--- src/rtl/watch_time_set_if.sv ---
// Button, running-time and edited-time signals between the watch setter and its neighbours.
// Master drives buttons and running time; slave returns edited time, load strobe and blink mask.
interface watch_time_set_if;
   logic       BTN_MODE;
   logic       BTN_INC;
   logic [3:0] CUR_H1;
   logic [3:0] CUR_H0;
   logic [3:0] CUR_M1;
   logic [3:0] CUR_M0;
   logic [3:0] SET_H1;
   logic [3:0] SET_H0;
   logic [3:0] SET_M1;
   logic [3:0] SET_M0;
   logic [3:0] SET_S1;
   logic [3:0] SET_S0;
   logic       LOAD;
   logic       SETTING;
   logic       BLINK_H;
   logic       BLINK_M;

   modport master (
      output BTN_MODE, BTN_INC, CUR_H1, CUR_H0, CUR_M1, CUR_M0,
      input  SET_H1, SET_H0, SET_M1, SET_M0, SET_S1, SET_S0,
      input  LOAD, SETTING, BLINK_H, BLINK_M
   );

   modport slave (
      input  BTN_MODE, BTN_INC, CUR_H1, CUR_H0, CUR_M1, CUR_M0,
      output SET_H1, SET_H0, SET_M1, SET_M0, SET_S1, SET_S0,
      output LOAD, SETTING, BLINK_H, BLINK_M
   );
endinterface

--- src/rtl/watch_time_set.sv ---
// Watch time setter: debounced MODE/INC buttons step HH then MM in BCD, commit with a one-cycle LOAD.
// Press acts 3+DEB_CYCLES edges after the raw rise; no backpressure, presses outside valid states are dropped.
module watch_time_set #(
   parameter logic [15:0] DEB_CYCLES     = 16'd50000,
   parameter logic [31:0] TIMEOUT_CYCLES = 32'd500000000,
   parameter logic [23:0] BLINK_CYCLES   = 24'd2500000
) (
   input logic             CLK_IN,
   input logic             RST,
   watch_time_set_if.slave bus
);

   typedef enum logic [1:0] {IDLE, SET_H, SET_M, COMMIT} state_t;

   // Index 0 is MODE, index 1 is INC.
   logic [1:0]  sync_a;
   logic [1:0]  sync_b;
   logic [1:0]  deb_lvl;
   logic [1:0]  press;
   logic [15:0] deb_cnt [2];

   always_ff @(posedge CLK_IN or negedge RST) begin
      if (!RST) begin
         sync_a     <= '0;
         sync_b     <= '0;
         deb_lvl    <= '0;
         press      <= '0;
         deb_cnt[0] <= '0;
         deb_cnt[1] <= '0;
      end else begin
         sync_a <= {bus.BTN_INC, bus.BTN_MODE};
         sync_b <= sync_a;
         for (int i = 0; i < 2; i++) begin
            press[i] <= 1'b0;
            if (sync_b[i] == deb_lvl[i]) begin
               deb_cnt[i] <= '0;
            end else if (deb_cnt[i] == DEB_CYCLES - 16'd1) begin
               deb_cnt[i] <= '0;
               deb_lvl[i] <= sync_b[i];
               press[i]   <= sync_b[i];
            end else begin
               deb_cnt[i] <= deb_cnt[i] + 16'd1;
            end
         end
      end
   end

   logic mode_p;
   logic inc_p;
   assign mode_p = press[0];
   assign inc_p  = press[1];

   state_t      state;
   logic [3:0]  h1, h0, m1, m0;
   logic        load, setting, blink_h, blink_m, toggle;
   logic [31:0] tmo_cnt;
   logic [23:0] blink_cnt;

   logic cap_h_ok;
   logic cap_m_ok;
   assign cap_h_ok = ((bus.CUR_H1 < 4'd2) && (bus.CUR_H0 <= 4'd9)) ||
                     ((bus.CUR_H1 == 4'd2) && (bus.CUR_H0 <= 4'd3));
   assign cap_m_ok = (bus.CUR_M1 <= 4'd5) && (bus.CUR_M0 <= 4'd9);

   logic [3:0] h1_inc, h0_inc, m1_inc, m0_inc;

   always_comb begin
      h1_inc = h1;
      h0_inc = h0 + 4'd1;
      if (h1 == 4'd2 && h0 == 4'd3) begin
         h1_inc = 4'd0;
         h0_inc = 4'd0;
      end else if (h0 == 4'd9) begin
         h1_inc = h1 + 4'd1;
         h0_inc = 4'd0;
      end
      m1_inc = m1;
      m0_inc = m0 + 4'd1;
      if (m0 == 4'd9) begin
         m0_inc = 4'd0;
         m1_inc = (m1 == 4'd5) ? 4'd0 : m1 + 4'd1;
      end
   end

   // Later non-blocking writes in a branch override the free-running blink/timeout step.
   always_ff @(posedge CLK_IN or negedge RST) begin
      if (!RST) begin
         state     <= IDLE;
         h1        <= '0;
         h0        <= '0;
         m1        <= '0;
         m0        <= '0;
         load      <= 1'b0;
         setting   <= 1'b0;
         blink_h   <= 1'b0;
         blink_m   <= 1'b0;
         toggle    <= 1'b0;
         tmo_cnt   <= '0;
         blink_cnt <= '0;
      end else begin
         case (state)
            IDLE: begin
               load <= 1'b0;
               if (mode_p) begin
                  h1        <= cap_h_ok ? bus.CUR_H1 : 4'd0;
                  h0        <= cap_h_ok ? bus.CUR_H0 : 4'd0;
                  m1        <= cap_m_ok ? bus.CUR_M1 : 4'd0;
                  m0        <= cap_m_ok ? bus.CUR_M0 : 4'd0;
                  state     <= SET_H;
                  setting   <= 1'b1;
                  tmo_cnt   <= '0;
                  blink_cnt <= '0;
                  toggle    <= 1'b0;
                  blink_h   <= 1'b0;
                  blink_m   <= 1'b0;
               end
            end
            SET_H, SET_M: begin
               tmo_cnt <= tmo_cnt + 32'd1;
               if (blink_cnt == BLINK_CYCLES - 24'd1) begin
                  blink_cnt <= '0;
                  toggle    <= ~toggle;
                  blink_h   <= ~toggle & (state == SET_H);
                  blink_m   <= ~toggle & (state == SET_M);
               end else begin
                  blink_cnt <= blink_cnt + 24'd1;
               end

               if (mode_p || inc_p) begin
                  tmo_cnt   <= '0;
                  blink_cnt <= '0;
                  toggle    <= 1'b0;
                  blink_h   <= 1'b0;
                  blink_m   <= 1'b0;
                  if (mode_p && state == SET_H) begin
                     state <= SET_M;
                  end else if (mode_p) begin
                     state   <= COMMIT;
                     setting <= 1'b0;
                     load    <= 1'b1;
                  end else if (state == SET_H) begin
                     h1 <= h1_inc;
                     h0 <= h0_inc;
                  end else begin
                     m1 <= m1_inc;
                     m0 <= m0_inc;
                  end
               end else if (tmo_cnt == TIMEOUT_CYCLES - 32'd1) begin
                  state     <= IDLE;
                  setting   <= 1'b0;
                  tmo_cnt   <= '0;
                  blink_cnt <= '0;
                  toggle    <= 1'b0;
                  blink_h   <= 1'b0;
                  blink_m   <= 1'b0;
               end
            end
            default: begin
               load  <= 1'b0;
               state <= IDLE;
            end
         endcase
      end
   end

   assign bus.SET_H1  = h1;
   assign bus.SET_H0  = h0;
   assign bus.SET_M1  = m1;
   assign bus.SET_M0  = m0;
   assign bus.SET_S1  = 4'd0;
   assign bus.SET_S0  = 4'd0;
   assign bus.LOAD    = load;
   assign bus.SETTING = setting;
   assign bus.BLINK_H = blink_h;
   assign bus.BLINK_M = blink_m;

endmodule

--- src/flat_wrapper.sv ---
// flat-port wrapper written by rule: the top's interface ports become plain ports
module watch_time_set_flat 
#(
   parameter logic [15:0] DEB_CYCLES     = 16'd50000,
   parameter logic [31:0] TIMEOUT_CYCLES = 32'd500000000,
   parameter logic [23:0] BLINK_CYCLES   = 24'd2500000
)
  (CLK_IN, RST, bus_BTN_MODE, bus_BTN_INC, bus_CUR_H1, bus_CUR_H0, bus_CUR_M1, bus_CUR_M0, bus_SET_H1, bus_SET_H0, bus_SET_M1, bus_SET_M0, bus_SET_S1, bus_SET_S0, bus_LOAD, bus_SETTING, bus_BLINK_H, bus_BLINK_M);
  watch_time_set_if bus_i ();
  input logic CLK_IN;
  input logic RST;
  input wire logic [$bits(bus_i.BTN_MODE)-1:0] bus_BTN_MODE;
  input wire logic [$bits(bus_i.BTN_INC)-1:0] bus_BTN_INC;
  input wire logic [$bits(bus_i.CUR_H1)-1:0] bus_CUR_H1;
  input wire logic [$bits(bus_i.CUR_H0)-1:0] bus_CUR_H0;
  input wire logic [$bits(bus_i.CUR_M1)-1:0] bus_CUR_M1;
  input wire logic [$bits(bus_i.CUR_M0)-1:0] bus_CUR_M0;
  output wire logic [$bits(bus_i.SET_H1)-1:0] bus_SET_H1;
  output wire logic [$bits(bus_i.SET_H0)-1:0] bus_SET_H0;
  output wire logic [$bits(bus_i.SET_M1)-1:0] bus_SET_M1;
  output wire logic [$bits(bus_i.SET_M0)-1:0] bus_SET_M0;
  output wire logic [$bits(bus_i.SET_S1)-1:0] bus_SET_S1;
  output wire logic [$bits(bus_i.SET_S0)-1:0] bus_SET_S0;
  output wire logic [$bits(bus_i.LOAD)-1:0] bus_LOAD;
  output wire logic [$bits(bus_i.SETTING)-1:0] bus_SETTING;
  output wire logic [$bits(bus_i.BLINK_H)-1:0] bus_BLINK_H;
  output wire logic [$bits(bus_i.BLINK_M)-1:0] bus_BLINK_M;
  assign bus_i.BTN_MODE = bus_BTN_MODE;
  assign bus_i.BTN_INC = bus_BTN_INC;
  assign bus_i.CUR_H1 = bus_CUR_H1;
  assign bus_i.CUR_H0 = bus_CUR_H0;
  assign bus_i.CUR_M1 = bus_CUR_M1;
  assign bus_i.CUR_M0 = bus_CUR_M0;
  assign bus_SET_H1 = bus_i.SET_H1;
  assign bus_SET_H0 = bus_i.SET_H0;
  assign bus_SET_M1 = bus_i.SET_M1;
  assign bus_SET_M0 = bus_i.SET_M0;
  assign bus_SET_S1 = bus_i.SET_S1;
  assign bus_SET_S0 = bus_i.SET_S0;
  assign bus_LOAD = bus_i.LOAD;
  assign bus_SETTING = bus_i.SETTING;
  assign bus_BLINK_H = bus_i.BLINK_H;
  assign bus_BLINK_M = bus_i.BLINK_M;
  watch_time_set #(.DEB_CYCLES(DEB_CYCLES), .TIMEOUT_CYCLES(TIMEOUT_CYCLES), .BLINK_CYCLES(BLINK_CYCLES)) u_core (.CLK_IN(CLK_IN), .RST(RST), .bus(bus_i));
endmodule
--- config.mk ---
export PLATFORM = asap7
export DESIGN_NAME = watch_time_set_flat
export DESIGN_NICKNAME = d
export VERILOG_FILES = /design/src/rtl/watch_time_set_if.sv /design/src/rtl/watch_time_set.sv /design/src/flat_wrapper.sv
export SDC_FILE = /design/constraint.sdc
export NUM_CORES = 1
export LEC_CHECK = 0
export ABC_AREA = 1
export BUFFER_PORTS_ARGS = -buffer_cell BUFx2_ASAP7_75t_R
export CAP_MARGIN = 0
export CORE_ASPECT_RATIO = 0.9
export CORE_MARGIN = 1
export CORE_UTILIZATION = 60
export CORNER = TC
export DETAILED_ROUTE_END_ITERATION = 10
export GPL_ROUTABILITY_DRIVEN = 0
export GPL_TIMING_DRIVEN = 0
export PLACE_DENSITY = 0.81
export SYNTH_ARGS = -nofsm -noshare
export SYNTH_HDL_FRONTEND = slang
export SYNTH_SLANG_ARGS = --single-unit
export TNS_END_PERCENT = 50
--- constraint.sdc ---
# times in ps, capacitances in fF
create_clock -name CLK_IN -period 760 [get_ports CLK_IN]
set_input_delay 152 -clock CLK_IN [delete_from_list [all_inputs] [get_ports CLK_IN]]
set_output_delay 152 -clock CLK_IN [all_outputs]
set_load 5 [all_outputs]
==> flow_summary_export.csv, run 1 <==
group,metric,value,unit
outcome,status,"finished clean",
job,drv_cap,0,
floorplanning,ios,48,
setup_path,slowest_stage,"DFFASRHQNx1",
synthesis,synthFlopType,"DFFASRHQNx1",
clocking,path_clk_slew,17,ps
setup_path,critPathMaxFanout,10,
global_route,overflow,0,
synthesis,yosys_register_bits,119,
synthesis,async_flop_share,100.0,%
finish,fill_cells,966,
power_and_ir_drop,powerDensity,2535,mW/mm²
synthesis,synth.distinct_cells,33,
timing,worst_slack,382.0,ps
clocking,clock_sinks,119,
detailed_routing,drc,0,
placement,hpwl,1403,µm
finish,seqCellArea,45.11,µm²
timing,timing.slew.headroom,68.50,%
floorplanning,core-area,181.6,µm²
clocking,cts-root-buf,"BUFx4",
power_and_ir_drop,peakVddDrop,1459,µV
timing,finalCriticalPeriod,378.0,ps
detailed_routing,drtPass1Iterations,4,
finish,drive_gt1_share,20.90,%
global_route,grt_pass1_wl,3156,µm
floorplanning,initial_utilization,61.41,%
clocking,h-tree-depth,4,
setup_path,crit_path_end_kind,"register",
placement,io_buffers,39,
setup_path,crit_type,"register to register",
power_and_ir_drop,p_leak,98.81,nW
clocking,postCtsHoldBufs,0,
setup_path,path_cells,"INVx2 -> NAND2x2 -> AND2x4 -> INVx3 -> NAND2x2 -> AOI21x1 -> NOR2x2 -> INVx2 -> BUFx6f -> AND3x4",
setup_path,cp.required,823,ps
setup_path,start_kind,"register",
finish,multi_input_area,59.18,µm²
placement,pre_cts_slack,389.9,ps
timing,fin_crit_sh,49.74,%
detailed_routing,wl,1860,µm
clocking,cts_resized,0,
power_and_ir_drop,switching_share,32.45,%
clocking,cts_tree,"done",
floorplanning,fp.dieW,16.37,µm
global_route,grt_max_degree,46,
power_and_ir_drop,pwr-share-clk,61.2,%
timing,setup_violations,0,
floorplanning,die_y,14.93,µm
synthesis,yosys_warnings,1,
detailed_routing,post_drt_wl_per_cell,1.671,µm
detailed_routing,antenna_left,0,
global_route,grt_pass1_vias,6927,
clocking,cts.path.max_buffers,2,
setup_path,arrival,441,ps
timing,fmax,2.645,GHz
detailed_routing,vias,7388,
synthesis,synth.avg_cell_area,0.1358,µm²
finish,nets,1026,
synthesis,synthCells,821,
setup_path,critical_path.max_stage_delay,84,ps
synthesis,syn_area,111.5,µm²
global_route,grtUsageTotal,9.703,%
timing,tightest_slew,100.8,ps
timing,fin_setup_tns,0,ps
floorplanning,rows,47,
setup_path,crit_family,"simple AND/OR/NAND/NOR gates",
detailed_routing,drtIter0Drc,137,
power_and_ir_drop,combPwrFrac,5.8,%
timing,drv_slew,0,
hold_path,hp-class,"register to register",
power_and_ir_drop,pwr-share-seq,33.0,%
synthesis,yosysSeqAreaShare,40.45,%
clocking,cts_setup_buffers,0,
floorplanning,die_area,244.5,µm²
power_and_ir_drop,internal_power,0.0002203,W
finish,n_antenna_cell,0,
finish,final_util,70.87,%
power_and_ir_drop,switchingPower,0.0001059,W
clocking,cts_inserted_buffers,17,
detailed_routing,vias_per_cell,6.638,
timing,grt_setup_unrepaired,"no",
setup_path,path_buf_inv,4,
clocking,clk_latency,85,ps
timing,timing_hold_violations_final,0,
timing,finClkSkew,6.026,ps
finish,area_growth,15.40,%
==> per-layer routing <==
metal | wire [µm] | GRT usage [%] | share of wire, % | up-vias
M1 | - | - | - | 2898
M2 | 749 | 24.29 | 40 | 4086
M3 | 907 | 18.55 | 49 | 361
M4 | 166 | 2.743 | 8.9 | 43
M5 | 36 | 2.165 | 1.9 | 0
M6 | 0 | 0 | 0 | 0
M7 | 0 | 0 | 0 | -
==> path summary, 6_finish.rpt <==
check                                  from  slack [ps]  depth (start not counted)                 end
setup reg to reg            u_core.state[0]         382                         10  u_core.tmo_cnt[17]
setup / recovery            u_core.state[0]         382                         10  u_core.tmo_cnt[17]
min in group asynchronous               RST          75                          1   u_core.deb_cnt[9]
hold reg to reg            u_core.sync_a[1]          47                          1    u_core.sync_b[1]
hold / removal             u_core.sync_a[1]          47                          1    u_core.sync_b[1]
max in group asynchronous               RST         590                          2  u_core.tmo_cnt[14]
==> cell usage after synthesis (5+ instances only) <==
| library cell | count | share of area (%) |
|---|---|---|
| AO21x1 | 29 | 2.3 |
| AND3x4 | 10 | 1.8 |
| NAND2x2 | 5 | 0.65 |
| OR4x1 | 17 | 1.6 |
| INVx1 | 111 | 4.4 |
| NOR2x1 | 97 | 7.6 |
| NAND3x1 | 17 | 2.4 |
| XOR2x2 | 25 | 3.6 |
| AND2x2 | 30 | 2.4 |
| AND4x1 | 14 | 1.3 |
| DFFASRHQNx1 | 119 | 40 |
| OR3x1 | 18 | 1.4 |
| OAI21x1 | 35 | 3.7 |
| OA21x2 | 20 | 1.8 |
| NAND2x1 | 112 | 8.8 |
| OAI22x1 | 12 | 1.6 |
| NOR3x1 | 17 | 2.4 |
| XNOR2x2 | 11 | 1.6 |
| AND3x1 | 56 | 4.4 |
| AOI21x1 | 16 | 1.7 |
| BUFx2 | 23 | 1.5 |
==> registers in the layout (all words and copies together), names as in the netlist <==
signal / count
u_core.sync_a: 2
u_core.bus.BLINK_H: 1
u_core.bus.SET_H1: 4
u_core.bus.SETTING: 1
u_core.bus.LOAD: 1
u_core.state: 2
u_core.bus.SET_H0: 4
u_core.bus.SET_M0: 4
u_core.sync_b: 2
u_core.blink_cnt: 24
u_core.press: 2
u_core.bus.BLINK_M: 1
u_core.tmo_cnt: 32
u_core.toggle: 1
u_core.deb_cnt: 32
u_core.deb_lvl: 2
u_core.bus.SET_M1: 4
==> final cells by class <==
type | instances | share of cell area (%)
tie cells | 127 | 4.316
multi-input cells | 559 | 45.98
flip-flops and latches | 119 | 35.05
repair buffers | 41 | 2.912
well taps | 94 | 2.130
plain buffers | 25 | 1.529
clock inverters | 14 | 1.303
clock buffers | 18 | 2.753
inverters | 116 | 4.022
==> placed cells by master, fill, tap and decap left out, drive strengths merged <==
cell type | Yosys | routed
AND2 | 31 | 31
AND3 | 66 | 66
AND4 | 14 | 14
AO21 | 29 | 29
AO22 | 4 | 4
AOI21 | 16 | 16
AOI211 | 1 | 1
AOI22 | 4 | 4
BUF | 25 | 84
CKINVDC | 0 | 1
DFFASRHQN | 119 | 119
INV | 116 | 129
NAND2 | 117 | 117
NAND3 | 17 | 17
NOR2 | 100 | 100
NOR3 | 17 | 17
OA21 | 20 | 20
OA22 | 1 | 1
OAI21 | 35 | 35
OAI22 | 12 | 12
OR2 | 4 | 4
OR3 | 18 | 18
OR4 | 17 | 17
TIEHI | 1 | 119
TIELO | 1 | 8
XNOR2 | 11 | 11
XOR2 | 25 | 25
==> worst reg2reg max path, delay by kind of cell (launching register included) <==
| kind | cells | stage delay (ps) |
|---|---|---|
| buf+inv | 4 | 95 |
| flops | 1 | 84 |
| simple gates | 5 | 136 |
| compound gates | 1 | 44 |
==> power groups by stage <==
stage | Combinational (W) | Clock [W] | Sequential [W]
after floorplan | 0.0000111 | 0 | 0.000110
after global placement | 0.0000171 | 0 | 0.000110
after detailed placement | 0.0000187 | 0 | 0.000110
after CTS | 0.0000188 | 0.000202 | 0.000108
after global routing | 0.0000203 | 0.000208 | 0.000108
final | 0.0000189 | 0.000200 | 0.000108
==> through the flow <==
stage | instances | hold WS [ps] | total power [W] | area, µm²
global route | 1113 | 47.38 | 0.0003363 | 128.7
global placement | 1079 | 47.03 | 0.0001276 | 122.6
detailed placement | 1081 | 47.45 | 0.0001291 | 123.5
finish | 1113 | 46.61 | 0.0003263 | 128.7
floorplan | 946 | 46.63 | 0.0001214 | 117.0
CTS | 1113 | 46.89 | 0.0003281 | 128.7
==> cell families after synthesis <==
group,after synthesis,synth area share [%]
and+or+nand+nor,401,35.60
buffers and inverters,141,6.406
AOI/OAI and AO/OA,122,12.29
DFF,119,40.45
xor gates and xnor gates,36,5.177
other,2,0.07844
(Power assumes the default switching activity.)
==> run 2, diff against run 1 <==
clock period = 380 ps   (was 760 ps; I/O delays follow)
==> run 2 against run 1 <==
  * Register-to-register slack got worse by 360 ps
  * Sequential share of layout area decreased by 0.15 points
  * Flip-flop and latch count unchanged
  * Sequential power increased by 99%
  * Via count increased by 0.69%
  * Routed wire length increased by 0.32%
  * Clock skew about the same
  * Largest power group unchanged
  * Design area increased by 0.44%
==> flow_summary_export.csv, run 2 (same netlist as run 1, synthesis figures left out) <==
group,metric,value,unit
outcome,status,"finished clean",
timing,fin_setup_tns,0,ps
power_and_ir_drop,peakVddDrop,2917,µV
clocking,cts-root-buf,"BUFx4",
detailed_routing,antenna_left,0,
power_and_ir_drop,p_leak,99.84,nW
clocking,cts_tree,"done",
finish,drive_gt1_share,21.44,%
global_route,overflow,0,
clocking,path_clk_slew,17,ps
global_route,grt_pass1_wl,3161,µm
floorplanning,core-area,181.6,µm²
clocking,clock_sinks,119,
floorplanning,fp.dieW,16.37,µm
clocking,cts.path.max_buffers,2,
finish,fill_cells,966,
setup_path,crit_type,"register to register",
finish,n_antenna_cell,0,
finish,area_growth,15.91,%
floorplanning,initial_utilization,61.41,%
timing,whs,8.110,ps
timing,setup_violations,0,
detailed_routing,drc,0,
floorplanning,ios,48,
setup_path,crit_path_end_kind,"register",
finish,fin_area,129.3,µm²
finish,nets,1033,
setup_path,critPathMaxFanout,10,
detailed_routing,drtPass1Iterations,4,
hold_path,hp-class,"primary input to register",
finish,seqCellArea,45.11,µm²
clocking,clk_latency,85,ps
global_route,grt_pass1_vias,6936,
clocking,cts_inserted_buffers,17,
timing,grt_setup_unrepaired,"no",
timing,timing.slew.headroom,68.72,%
power_and_ir_drop,powerDensity,5058,mW/mm²
timing,tightest_slew,100.1,ps
timing,timing_hold_violations_final,0,
setup_path,start_kind,"register",
global_route,grtUsageTotal,9.714,%
setup_path,r2r_slack,25,ps
placement,io_buffers,39,
detailed_routing,drtIter0Drc,161,
timing,drv_slew,0,
detailed_routing,vias,7439,
clocking,h-tree-depth,4,
finish,reg_top3,"u_core.deb_cnt x32, u_core.tmo_cnt x32, u_core.blink_cnt x24",
job,drv_cap,0,
setup_path,cp.required,444,ps
finish,multi_input_area,59.18,µm²
detailed_routing,post_drt_wl_per_cell,1.666,µm
floorplanning,die_y,14.93,µm
timing,fin_crit_sh,93.54,%
timing,finalCriticalPeriod,355.4,ps
detailed_routing,vias_per_cell,6.642,
placement,hpwl,1403,µm
timing,finClkSkew,6.026,ps
detailed_routing,wl,1866,µm
global_route,grt_max_degree,46,
finish,most-common-layout-cells,"DFFASRHQNx1 (119), TIEHIx1 (119), NAND2x1 (112)",
setup_path,arrival,419,ps
timing,fmax,2.813,GHz
placement,placed_area,123.5,µm²
finish,fin_cells,1120,
floorplanning,rows,47,
placement,place_inst,1081,
floorplanning,die_area,244.5,µm²
-- run 2: cell types whose count changed in the layout (fill, tap and decap cells not counted) --
cell,before,now
BUFx2,61,64
BUFx3,0,4
-- run 2: where the power goes --
| group | switching, W | total [W] | internal [W] |
|---|---|---|---|
| clock network | 0.000184 | 0.000400 | 0.000216 |
| registers | 0.00000171 | 0.000215 | 0.000214 |
| logic | 0.0000265 | 0.0000383 | 0.0000118 |
-- run 2: per-stage QoR --
step	worst slack, ps	util, %	total power (W)
final	24.56	71.18	0.0006538
after global routing	12.61	71.18	0.0006731
after CTS	2.521	70.99	0.0006565
after detailed placement	9.923	68.00	0.0002582
after global placement	12.57	67.50	0.0002550
after floorplan	53.01	-	0.0002427
-- run 2: final cells by class --
type	instances	area share, %
Multi-Input combinational cell	559	45.78
Clock buffer	18	2.741
Timing Repair Buffer	48	3.339
Buffer	25	1.523
Tap cell	94	2.120
Clock inverter	14	1.297
Tie cell	127	4.297
Inverter	116	4.004
Sequential cell	119	34.90
-- run 2: worst max-delay path: stages, from the launching register on --
cell	delay, ps
DFFASRHQNx1	80
NOR2x2	29
NAND2x2	24
NOR2x2	20
INVx1	19
NOR2x1	17
AOI21x1	42
NOR2x2	29
INVx2	16
BUFx6f	26
AND3x4	28
-- run 2: repair_timing --
item,CTS,global route
setup endpoints to repair,0,10
hold buffers,3,0
gates resized for setup,0,0
setup buffers,0,4
endpoints found under the hold margin,3,0
-- run 2: final timing paths --
path / startpoint / endpoint / cells past startpoint
worst max-delay path: u_core.tmo_cnt[0] / u_core.tmo_cnt[17] / 10
worst min-delay path: bus_BTN_INC / u_core.sync_a[1] / 2
worst max register to register: u_core.tmo_cnt[0] / u_core.tmo_cnt[17] / 10
worst min register to register: u_core.sync_a[1] / u_core.sync_b[1] / 1
max in group asynchronous: RST / u_core.tmo_cnt[5] / 3
min in group asynchronous: RST / u_core.deb_cnt[9] / 2
-- run 2: layer usage --
layer / vias up / track usage, % / part of all wire (%) / wire length [µm]
M4: 46 / 2.694 / 8.6 / 161
M7: - / 0 / 0 / 0
M2: 4107 / 24.34 / 40 / 754
M6: 0 / 0 / 0 / 0
M3: 374 / 18.60 / 49 / 912
M1: 2912 / - / - / -
M5: 0 / 2.165 / 2.0 / 37
==> run 3, diff against run 2 <==
SETUP_SLACK_MARGIN = 40.0   (was not set)
==> run 3 against run 2 <==
  * Core utilization up 0.85 points
  * Clock power about the same
  * Routed wire length up 1.5%
  * Highest routed layer unchanged
  * Global-route usage up 0.077 points
  * Largest cell class unchanged
  * Critical endpoint unchanged
  * Setup slack better by 21 ps
  * Total power up 0.13%
  * Register-to-register slack better by 21 ps
  * Clock-buffer cell count unchanged
==> flow_summary_export.csv, run 3 (same netlist as run 1, synthesis figures left out) <==
group,metric,value,unit
finish,reg_top3,"u_core.deb_cnt x32, u_core.tmo_cnt x32, u_core.blink_cnt x24",
floorplanning,die_y,14.93,µm
detailed_routing,drc,0,
clocking,clock_sinks,119,
timing,finalCriticalPeriod,334.4,ps
global_route,overflow,0,
clocking,cts_inserted_buffers,17,
detailed_routing,vias_per_cell,6.649,
floorplanning,die_area,244.5,µm²
floorplanning,rows,47,
detailed_routing,antenna_left,0,
clocking,h-tree-depth,4,
clocking,cts.path.max_buffers,2,
timing,fin_setup_tns,0,ps
job,drv_cap,0,
floorplanning,initial_utilization,61.41,%
timing,finClkSkew,6.009,ps
setup_path,arrival,398,ps
clocking,cts_tree,"done",
detailed_routing,post_drt_wl_per_cell,1.669,µm
outcome,status,"finished clean",
floorplanning,ios,48,
timing,grt_setup_unrepaired,"yes",
setup_path,start_kind,"register",
setup_path,cp.required,444,ps
detailed_routing,drtIter0Drc,127,
detailed_routing,drtPass1Iterations,3,
hold_path,hp-class,"primary input to register",
clocking,path_clk_slew,17,ps
timing,setup_violations,0,
global_route,grt_pass1_wl,3185,µm
timing,timing.slew.headroom,68.50,%
finish,n_antenna_cell,0,
floorplanning,core-area,181.6,µm²
power_and_ir_drop,powerDensity,5004,mW/mm²
finish,area_growth,17.30,%
finish,nets,1048,
clocking,cts-root-buf,"BUFx4",
timing,fin_crit_sh,88.00,%
placement,place_inst,1081,
clocking,clk_latency,85,ps
finish,fill_cells,949,
finish,fin_cells,1135,
finish,most-common-layout-cells,"DFFASRHQNx1 (119), TIEHIx1 (119), INVx1 (110), NAND2x1 (110), NOR2x1 (97)",
placement,hpwl,1403,µm
setup_path,crit_type,"register to register",
timing,fmax,2.990,GHz
detailed_routing,vias,7547,
timing,timing_hold_violations_final,0,
timing,drv_slew,0,
power_and_ir_drop,p_leak,103.6,nW
timing,tightest_slew,100.8,ps
placement,io_buffers,39,
global_route,grt_pass1_vias,6989,
finish,final_util,72.04,%
global_route,grtUsageTotal,9.791,%
detailed_routing,wl,1894,µm
setup_path,crit_path_end_kind,"register",
power_and_ir_drop,peakVddDrop,2926,µV
setup_path,critPathMaxFanout,10,
finish,drive_gt1_share,22.86,%
global_route,grt_max_degree,46,
floorplanning,fp.dieW,16.37,µm
## run 3: changes by cell type in the layout (fill, tap and decap cells not counted)
cell / delta
BUFx2: -3
BUFx3: +17
BUFx6f: +1
INVx1: -1
INVx2: +1
NAND2x1: -2
NAND2x2: +2
## run 3: stage by stage
step	cell area [µm²]	total power [W]	worst slack [ps]	hold slack, ps
6_report	130.8	0.0006546	45.59	8.200
5_1_grt	130.8	0.0006731	36.66	2.527
4_1_cts	129.6	0.0006565	43.80	5.795
3_5_place_dp	123.5	0.0002582	9.923	47.45
3_3_place_gp	122.6	0.0002550	12.57	47.03
2_1_floorplan	117.0	0.0002427	53.01	46.63
## run 3: path summary, 6_finish.rpt
kind | slack (ps) | cells after the start | to | startpoint
hold reg to reg | 47 | 1 | u_core.sync_b[1] | u_core.sync_a[1]
setup / recovery | 46 | 10 | u_core.tmo_cnt[17] | u_core.tmo_cnt[4]
setup reg to reg | 46 | 10 | u_core.tmo_cnt[17] | u_core.tmo_cnt[4]
hold / removal | 8 | 2 | u_core.sync_a[1] | bus_BTN_INC
max in group asynchronous | 267 | 3 | u_core.tmo_cnt[5] | RST
min in group asynchronous | 14 | 2 | u_core.deb_cnt[9] | RST
## run 3: metal layers
layer / wire (µm) / track usage, % / vias up
M1: - / - / 2942
M2: 754 / 24.58 / 4163
M3: 927 / 18.73 / 393
M4: 174 / 2.694 / 49
M5: 36 / 2.165 / 0
M6: 0 / 0 / 0
M7: 0 / 0 / -
## run 3: cell type report
class,count,area (µm²),area share (%)
plain buffers,25,2.012,1.538
clock buffers,18,3.543,2.708
clock inverters,14,1.677,1.282
inverters,116,5.190,3.968
multi-input cells,559,59.30,45.33
flip-flops and latches,119,45.11,34.48
well taps,94,2.741,2.095
tie cells,127,5.555,4.247
repair buffers,63,5.686,4.347
## run 3: repair_timing
action                     in CTS  in global routing
setup buffers                   7                 12
hold buffers                    3                  0
gates resized for setup         1                  5
pin swaps                       3                  2
setup endpoints to repair      44                 42
hold endpoints to repair        3                  0
## run 3: power breakdown
| part | leakage, nW | internal [W] | switching [W] | total [W] |
|---|---|---|---|---|
| Sequential | 17.4 | 0.000214 | 0.00000170 | 0.000215 |
| Combinational | 79.1 | 0.0000118 | 0.0000265 | 0.0000384 |
| Clock | 7.11 | 0.000216 | 0.000185 | 0.000401 |
## run 3: worst max-delay path, stage by stage (launching register included)
cell and delay, ps:
DFFASRHQNx1 71, NOR2x1 26, NAND2x1 25, NOR2x2 19
INVx1 19, NOR2x1 17, AOI21x1 37, NOR2x2 25
INVx2 16, BUFx6f 26, AND3x4 28
